==> config.mk <==
export PLATFORM = asap7
export DESIGN_NAME = pipe_skid_reg
export DESIGN_NICKNAME = d
export VERILOG_FILES = /design/src/rtl/pipe_skid_reg_pkg.sv /design/src/rtl/pipe_skid_reg.sv
export SDC_FILE = /design/constraint.sdc
export NUM_CORES = 1
export LEC_CHECK = 0
export BUFFER_PORTS_ARGS = -buffer_cell BUFx4_ASAP7_75t_R
export CAP_MARGIN = 30
export CORE_ASPECT_RATIO = 1.25
export CORE_MARGIN = 2
export CORE_UTILIZATION = 29
export CORNER = BC
export CTS_CLUSTER_DIAMETER = 40
export CTS_CLUSTER_SIZE = 30
export DETAILED_ROUTE_END_ITERATION = 6
export PLACE_DENSITY = 0.54
export SETUP_SLACK_MARGIN = 40.0
export SYNTH_ARGS = -nofsm -noshare
export SYNTH_HDL_FRONTEND = slang
export SYNTH_SLANG_ARGS = --single-unit
==> constraint.sdc <==
# times in ps, capacitances in fF
create_clock -name clk -period 550 [get_ports clk]
set_input_delay 27.5 -clock clk [delete_from_list [all_inputs] [get_ports clk]]
set_output_delay 27.5 -clock clk [all_outputs]
set_load 0.5 [all_outputs]
==> src/rtl/pipe_skid_reg_pkg.sv <==
// Shared pipeline-register definitions: handshake state and default stage field widths.
// Every stage boundary sizes its payload from these so IF/ID .. MEM/WB stay consistent.
package pipe_skid_reg_pkg;

  typedef enum logic [1:0] {
    ST_EMPTY = 2'd0,
    ST_FULL  = 2'd1,
    ST_SKID  = 2'd2
  } pipe_state_e;

  localparam int PIPE_CTRL_W_DEF = 4;
  localparam int PIPE_DATA_W_DEF = 32;
  localparam int PIPE_ADDR_W_DEF = 32;
  localparam int PIPE_RD_W_DEF   = 5;
  localparam int PIPE_WIDTH_DEF  = PIPE_CTRL_W_DEF + PIPE_DATA_W_DEF
                                 + PIPE_ADDR_W_DEF + PIPE_RD_W_DEF;

  function automatic logic [1:0] occ_of(input pipe_state_e st);
    case (st)
      ST_FULL: occ_of = 2'd1;
      ST_SKID: occ_of = 2'd2;
      default: occ_of = 2'd0;
    endcase
  endfunction

endpackage

==> src/rtl/pipe_skid_reg.sv <==
// Pipeline stage register with one-entry skid buffer, flush and ctrl-field bubble masking.
// Latency 1 cycle, 1/cycle throughput; back-pressure parks one entry in skid, in_ready is a flop.
module pipe_skid_reg
  import pipe_skid_reg_pkg::*;
#(
  parameter int WIDTH       = PIPE_WIDTH_DEF,
  parameter int CTRL_W      = PIPE_CTRL_W_DEF,
  parameter int STALL_CNT_W = 16
) (
  input  logic                   clk,
  input  logic                   rst,
  input  logic                   flush,
  input  logic                   in_valid,
  input  logic [WIDTH-1:0]       in_data,
  output logic                   in_ready,
  output logic                   out_valid,
  output logic [WIDTH-1:0]       out_data,
  input  logic                   out_ready,
  output logic [1:0]             occupancy,
  output logic [STALL_CNT_W-1:0] stall_cnt
);

  pipe_state_e            state_q, state_d;
  logic [WIDTH-1:0]       main_q, main_d;
  logic [WIDTH-1:0]       skid_q, skid_d;
  logic                   in_ready_q, in_ready_d;
  logic                   out_valid_q, out_valid_d;
  logic [STALL_CNT_W-1:0] stall_q, stall_d;
  logic [WIDTH-1:0]       ctrl_mask;
  logic                   accept;
  logic                   emit;

  for (genvar i = 0; i < WIDTH; i++) begin : g_mask
    assign ctrl_mask[i] = (i < CTRL_W) ? 1'b1 : 1'b0;
  end

  assign accept = in_valid && in_ready_q;
  assign emit   = out_valid_q && out_ready;

  always_comb begin
    state_d = state_q;
    main_d  = main_q;
    skid_d  = skid_q;
    stall_d = stall_q;

    if (out_valid_q && !out_ready && !flush && (stall_q != '1)) begin
      stall_d = stall_q + 1'b1;
    end

    // Flush squashes both sides of this cycle's handshakes; data regs are left stale.
    if (flush) begin
      state_d = ST_EMPTY;
    end else begin
      case (state_q)
        ST_EMPTY: begin
          if (accept) begin
            main_d  = in_data;
            state_d = ST_FULL;
          end
        end
        ST_FULL: begin
          if (emit && accept) begin
            main_d = in_data;
          end else if (emit) begin
            state_d = ST_EMPTY;
          end else if (accept) begin
            skid_d  = in_data;
            state_d = ST_SKID;
          end
        end
        ST_SKID: begin
          if (emit) begin
            main_d  = skid_q;
            state_d = ST_FULL;
          end
        end
        default: state_d = ST_EMPTY;
      endcase
    end

    in_ready_d  = (state_d != ST_SKID);
    out_valid_d = (state_d != ST_EMPTY);
  end

  always_ff @(posedge clk) begin
    if (rst) begin
      state_q     <= ST_EMPTY;
      main_q      <= '0;
      skid_q      <= '0;
      in_ready_q  <= 1'b1;
      out_valid_q <= 1'b0;
      stall_q     <= '0;
    end else begin
      state_q     <= state_d;
      main_q      <= main_d;
      skid_q      <= skid_d;
      in_ready_q  <= in_ready_d;
      out_valid_q <= out_valid_d;
      stall_q     <= stall_d;
    end
  end

  assign in_ready  = in_ready_q;
  assign out_valid = out_valid_q;
  assign out_data  = main_q & ~(ctrl_mask & {WIDTH{~out_valid_q}});
  assign occupancy = occ_of(state_q);
  assign stall_cnt = stall_q;

endmodule

---- After elaboration in Yosys (flattened, before gate mapping) ----
Cells that the tools add are included.
storage, ports and cells
  flip-flop bits (word level) ............. 166
  input port bits ......................... 78
  logic and storage cells ................. 45
operators by class
  add/sub/neg operators ................... 1
  equality and inequality tests ........... 7
  multiplexer cells ....................... 12
  bitwise gates (word level) .............. 6
  reduce and logical (&&, ||, !) cells .... 13
operators by type and width
  operator                 count
  $mux W73                 3
  $pmux W73 S3             1
  $and A73 B73 Y73         1
  $not A4 Y73              1
  $add A16 B1 Y16 const B  1
  $ne A16 B16 Y1 const B   1
  $mux W2                  6
  $reduce_and A5 Y1        2
  $ne A2 B2 Y1 const B     4
  $logic_and A1 B1 Y1      6
  $pmux W2 S3              1
  $not A1 Y1               4
  $pmux W2 S2              1
  $reduce_bool A3 Y1       1
  $eq A2 B1 Y1 const B     1
  $eq A2 B2 Y1 const B     1
  $logic_not A1 Y1         2
  $logic_not A2 Y1         1
  $reduce_bool A2 Y1       1

---- Longest topological paths before layout ----
Gate-level depths: netlist of run 1.
  depth after elaboration ................. 7
  gate-level depth with buffers ........... 8
  mapped depth without buffers ............ 5

---- Worst setup path before layout of run 1 ----
OpenSTA, ideal clock, no wires.
  path kind ............................... register to register
  start ................................... reg stall_q[0] (netlist: stall_cnt[0])
  end ..................................... reg stall_q[14] (netlist: stall_cnt[14])
  arrival ................................. 205.3 ps
  data required time ...................... 539.9 ps
  slack ................................... 334.6 ps
  stages on the path, launching flop included .. 6
  buffers on the path ..................... 0
  path through ............................ DFFHQNx1 > OR4x2 > OR4x2 > OR3x2 > OR3x1 > OA211x2
between the ends
  word-level cells in the longest chain between the ends .. 2
  elaborated cells on any way between the ends .. 3
  classes of those cells .................. add/sub (1); eq/ne (1); reduce/logical (1)
ends and longest elaborated chain
  what                                                                     RTL line             RTL
  start: declaration                                                       pipe_skid_reg.sv:28  logic [STALL_CNT_W-1:0] stall_q, stall_d;
  start signal: assignment                                                 pipe_skid_reg.sv:99  stall_q <= stall_d;
  parallel branches: the longest is 2 deep, another holds $add A16 B1 Y16  --
Parallel ways; which one is timed is not known.
A chain may end at the register's enable or synchronous reset.

---- Worst setup path in the final report of run 1 ----
  start ................................... reg out_valid_q (netlist: out_valid)
  end ..................................... reg main_q[41]
between the ends
  word-level cells in the longest chain between the ends .. 4
  elaborated cells on any way between the ends .. 5
  classes of those cells .................. eq/ne (2); reduce/logical (3)
ends and longest elaborated chain
  what                                  RTL line             RTL
  start: declaration                    pipe_skid_reg.sv:27  logic out_valid_q, out_valid_d;
  start signal: assignment              pipe_skid_reg.sv:98  out_valid_q <= out_valid_d;
  $logic_and A1 B1 Y1 *                 pipe_skid_reg.sv:38  assign emit = out_valid_q && out_ready;
  $logic_and A1 B1 Y1                   pipe_skid_reg.sv:62  if (emit && accept) begin
  $ne A2 B2 Y1 (no source line)         --
  $reduce_and A5 Y1 (no source line) *  --
  end signal: assignment                pipe_skid_reg.sv:95  main_q <= main_d;
  end: declaration                      pipe_skid_reg.sv:24  logic [WIDTH-1:0] main_q, main_d;
Mark *: on every way between the ends. The rest lies on a longest branch, timed or not.

==> results of run 1 <==
state kept, by name, summed over array words and instances, names as in the netlist:
name	flops
in_ready	1
skid_q	73
state_q	2
out_valid	1
main_q	73
stall_cnt	16
worst max-delay path: stages, from the launching register on:
cell and delay (ps):
DFFHQNx1 59, INVx1 20, AND5x1 22, OA31x2 38, BUFx3 34, BUFx16f 27
OA211x2 50, OA21x2 18
worst max path at each step:
stage | from | endpoint | cells past startpoint
finish | out_valid | main_q[41] | 7
global route | out_valid | main_q[1] | 7
CTS | out_valid | main_q[43] | 6
detailed placement | out_valid | main_q[40] | 6
global placement | out_valid | main_q[40] | 6
floorplan | stall_cnt[0] | stall_cnt[14] | 5
metal layers:
layer / wire (um) / track usage / share of wire / up-vias
M5: 131 / 0.0209 / 0.049 / 2
M7: 0 / 0 / 0 / -
M3: 1260 / 0.106 / 0.47 / 357
M6: 0 / 0 / 0 / 0
M1: - / - / - / 3359
M4: 195 / 0.0264 / 0.073 / 114
M2: 1080 / 0.117 / 0.40 / 4436
layout make-up:
| type | instances | area share |
|---|---|---|
| repair buffers | 326 | 0.203 |
| well taps | 162 | 0.0321 |
| multi-input cells | 515 | 0.353 |
| inverters | 93 | 0.0277 |
| clock buffers | 29 | 0.0539 |
| flip-flops and latches | 166 | 0.329 |
| clock inverters | 2 | 0.000990 |
report_power, final:
| group | switching [mW] | internal (mW) | total, mW |
|---|---|---|---|
| Combinational | 0.0560 | 0.0920 | 0.148 |
| Sequential | 0.0135 | 0.481 | 0.495 |
| Clock | 0.200 | 0.415 | 0.615 |
what timing repair did:
item                      4_1_cts  5_1_grt
resized for setup               0        0
hold buffers                   99       44
setup buffers                   0        0
hold endpoints to repair       81       44
synth_stat cells (all sizes together):
cell type and n:
AND4 2, BUF 136, AOI21 2, XNOR2 4
INV 93, AND2 7, AND5 1, OA31 1
DFFHQN 166, OA21 75, OAI21 6, OR5 1
OR2 6, AND3 6, OR3 8, NAND3 1
OR4 5, NOR3 2, AO21 5, NAND2 151
OA211 152, NOR2 80
cells by family (layout without fill, tap and decap cells):
kind of cell | Yosys count | count (layout)
AO/OA/AOI/OAI | 241 | 241
XOR/XNOR | 4 | 4
buffers and inverters | 229 | 450
flip-flops | 166 | 166
AND/OR/NAND/NOR | 270 | 270
==> impl_metrics.json, run 1 <==
{
  "cts_tree": "done",
  "fin_skew_ps": 8.66,
  "yosysTopAreaCell": "DFFHQNx1",
  "drcViolationCount": 0,
  "firstDrtPassIters": 4,
  "yosys_warnings": 1,
  "overflow": 0,
  "synth_comb_area_leader": "compound AO/OA/AOI/OAI gates",
  "fin_crit_sh": 0.566,
  "ir_worst_vdd_mv": 3.67,
  "syn_inst": 910,
  "worst_slew_pin_slew_ps": 229,
  "finalHoldViolCount": 0,
  "dp_hpwl_um": 1700,
  "max_freq_ghz": 3.21,
  "cp_max_fo": 53,
  "status": "completed",
  "synthTopCellsByArea": "DFFHQNx1 (42%), OA211x2 (15%), NAND2x1 (12%), BUFx2 (8.0%), OA21x2 (6.7%)",
  "r2r_start": "out_valid",
  "maxSlewHeadroom": 0.283,
  "final.min_clock_period_ps": 311,
  "design.die.area_um2": 570,
  "tns_ps": 0,
  "synth_fa_ha_area_frac": 0,
  "insertion_delay_ps": 65,
  "path_clk_slew_ps": 10,
  "setup_violations": 0,
  "pre_cts_ws_ps": 238,
  "via_per_inst": 6.39,
  "grt_max_degree": 124,
  "antenna_left": 0,
  "rrSetupSlack_ps": 239,
  "stdcell_count": 1293,
  "min_from": "in_data[51]",
  "syn_nets": 988,
  "core_area_um2": 387,
  "fillers": 1816,
  "whs_endpoint": "skid_q[51]",
  "drv_slew": 0,
  "post_drt_wl_per_cell_um": 2.06,
  "rr_endpoint": "main_q[41]",
  "synth-xor-area-share": 0.00561,
  "gp_congestion": 0.532,
  "power_mw": 1.26,
  "grt_first_pass_wirelength_um": 4020,
  "drtIter0Drc": 180,
  "hold_slack_ps": 1.84,
  "startpoint_type": "flop",
  "wl_um": 2670,
  "syn_area_um2": 114,
  "numCtsBuffers": 17,
  "synth_seq_cells": 166,
  "antennaDiodeCount": 0,
  "initial_core_util": 0.295,
  "grt_setup_unrepaired": "false",
  "portBuffers": 170,
  "leakage_nw": 101,
  "vias": 8268,
  "placed_area_um2": 128,
  "reg2reg_depth": 7,
  "end_kind": "flop",
  "min_path_cells": 3,
  "chipHeight_um": 26.2,
  "synth_cell_types": 28,
  "dpl.cell_count": 1116,
  "syn_area_per_cell_um2": 0.126,
  "synthToLayoutAreaGrowth_pct": 28.7,
  "synth_simple_gate_area_frac": 0.212,
  "crit_type": "reg -> reg",
  "nets": 1197,
  "synth_compound_area_frac": 0.236,
  "die_x_um": 21.8,
  "setup_ws_ps": 239,
  "maxCapViolCount": 0,
  "worst_ep_required_time_ps": 607,
  "synth_top_area_frac": 0.423,
  "rows": 81,
  "cts.sinks": 166,
  "synth-seq-area-share": 0.423,
  "clk_path_buf_depth": 2,
  "most-common-layout-cells": "BUFx4 (170), DFFHQNx1 (166), OA211x2 (152)",
  "layout_commonest_cell": "BUFx4",
  "worst_hold_path_type": "in -> reg",
  "arrival_ps": 369,
  "gr-usage-all-layers": 0.0550,
  "register_area_um2": 48.4,
  "cts_htree_levels": 4,
  "cts-root-buf": "BUFx8",
  "io_pins": 171,
  "postLayoutCoreUtil": 0.380,
  "fin_area_um2": 147,
  "multiInputGateArea_um2": 52.0,
  "drive_gt1_frac": 0.540,
  "grt_pass1_vias": 7515,
  "power.density_nw_per_um2": 8550
}
(Power assumes the default switching activity.)
==> run 2: changes to the inputs <==
--- a/config.mk
+++ b/config.mk
@@ -14,7 +14,7 @@
 export CTS_CLUSTER_DIAMETER = 40
 export CTS_CLUSTER_SIZE = 30
 export DETAILED_ROUTE_END_ITERATION = 6
-export PLACE_DENSITY = 0.54
+export PLACE_DENSITY = 0.56
 export SETUP_SLACK_MARGIN = 40.0
 export SYNTH_ARGS = -nofsm -noshare
 export SYNTH_HDL_FRONTEND = slang
==> constraint.sdc (replaced) <==
# times in ps, capacitances in fF
create_clock -name clk -period 273 [get_ports clk]
set_input_delay 13.65 -clock clk [delete_from_list [all_inputs] [get_ports clk]]
set_output_delay 13.65 -clock clk [all_outputs]
set_load 0.5 [all_outputs]
==> impl_metrics.json, run 2 (synthesis results as in run 1) <==
{
  "synthToLayoutAreaGrowth_pct": 34.7,
  "arrival_ps": 278,
  "pwr-share-comb": 0.132,
  "design.die.area_um2": 570,
  "io_pins": 171,
  "internal-power_mw": 1.79,
  "rows": 81,
  "end_kind": "flop",
  "startpoint_type": "flop",
  "gr-usage-all-layers": 0.0577,
  "drive_gt1_frac": 0.573,
  "maxCapViolCount": 0,
  "nets": 1285,
  "fin_skew_ps": 5.97,
  "worst_slew_pin_slew_ps": 86.6,
  "path_clk_slew_ps": 12,
  "drv_slew": 0,
  "fin_area_um2": 154,
  "finalHoldViolCount": 0,
  "antenna_left": 0,
  "ir_worst_vdd_mv": 7.10,
  "vias": 8670,
  "pwr-share-clk": 0.452,
  "core_area_um2": 387,
  "dp_hpwl_um": 1850,
  "worst_ep_required_time_ps": 326,
  "drcViolationCount": 0,
  "grt_first_pass_wirelength_um": 4240,
  "fin_crit_sh": 0.825,
  "crit_type": "reg -> reg",
  "most-common-layout-cells": "BUFx2 (201), BUFx4 (170), DFFHQNx1 (166)",
  "chipHeight_um": 26.2,
  "numCtsBuffers": 17,
  "swShare": 0.253,
  "maxSlewHeadroom": 0.729,
  "wl_um": 2770,
  "leakage_nw": 107,
  "post_drt_wl_per_cell_um": 2.01,
  "setup_violations": 0,
  "cts.sinks": 166,
  "seqPwrFrac": 0.415,
  "initial_core_util": 0.295,
  "cts_tree": "done",
  "final.min_clock_period_ps": 225,
  "gp_congestion": 0.536,
  "power_mw": 2.40,
  "cp_max_fo": 6,
  "firstDrtPassIters": 3,
  "grt_setup_unrepaired": "false",
  "wl_m2_um": 1140,
  "insertion_delay_ps": 62,
  "wl_m4_um": 223,
  "placed_area_um2": 130,
  "switching_power_mw": 0.607,
  "fillers": 1924,
  "cts_htree_levels": 4,
  "status": "completed",
  "power.density_nw_per_um2": 15600,
  "m3WireLength_um": 1260,
  "worst_hold_path_type": "in -> reg",
  "portBuffers": 170,
  "grt_max_degree": 47,
  "layout_commonest_cell": "BUFx2",
  "cts-root-buf": "BUFx8",
  "antennaDiodeCount": 0,
  "die_x_um": 21.8,
  "tns_ps": 0,
  "max_freq_ghz": 4.44,
  "clk_path_buf_depth": 2,
  "drtIter0Drc": 127,
  "via_per_inst": 6.27,
  "grt_pass1_vias": 8241,
  "overflow": 0
}
run 2: stage by stage:
step                utilization  worst slack (ps)  hold WS [ps]  cells
finish                    0.398              47.7          2.97   1382
global placement          0.337              44.5          29.3   1138
floorplan                     -              57.6          8.38    910
global route              0.398              43.2         0.368   1382
CTS                       0.395              39.2       0.00805   1370
detailed placement        0.337              41.3          29.9   1138
run 2: layout make-up:
type	instances	area [um2]	share of cell area
Timing Repair Buffer	412	36.8	0.239
Clock inverter	14	2.25	0.0146
Inverter	93	4.08	0.0265
Multi-Input combinational cell	517	52.4	0.340
Tap cell	162	4.72	0.0306
Sequential cell	166	48.4	0.314
Clock buffer	18	5.54	0.0359
run 2: power groups by stage:
stage	registers, mW	logic [mW]	clock network (mW)
floorplan	1.02	0.175	0
global placement	1.02	0.258	0
detailed placement	1.02	0.259	0
CTS	0.996	0.316	1.11
global route	0.997	0.335	1.14
finish	0.996	0.318	1.08
run 2: worst max-delay path, stage by stage (launching register included):
cell      delay (ps)
DFFHQNx1          48
OR4x2             42
OR4x2             41
OR3x2             35
OR3x1             26
AOI21x1           10
BUFx2             14
run 2: metal layers:
| layer | up-vias | global-route usage |
|---|---|---|
| M1 | 3539 | - |
| M7 | - | 0 |
| M4 | 115 | 0.0237 |
| M5 | 2 | 0.0258 |
| M3 | 381 | 0.108 |
| M2 | 4633 | 0.126 |
| M6 | 0 | 0 |
run 2: worst paths after layout:
check	startpoint	endpoint	slack, ps	depth (start not counted)
setup / recovery	stall_cnt[0]	stall_cnt[15]	48	6
hold reg to reg	stall_cnt[8]	stall_cnt[9]	48	2
setup reg to reg	stall_cnt[0]	stall_cnt[15]	48	6
hold / removal	in_data[69]	skid_q[69]	3	4
run 2: repair_timing:
item / 4_1_cts / 5_1_grt
hold buffers: 200 / 1
setup endpoints to repair: 1 / 91
gates resized for setup: 1 / 0
setup buffers: 0 / 9
pin swaps: 0 / 2
hold endpoints to repair: 153 / 1
cloned: 0 / 2
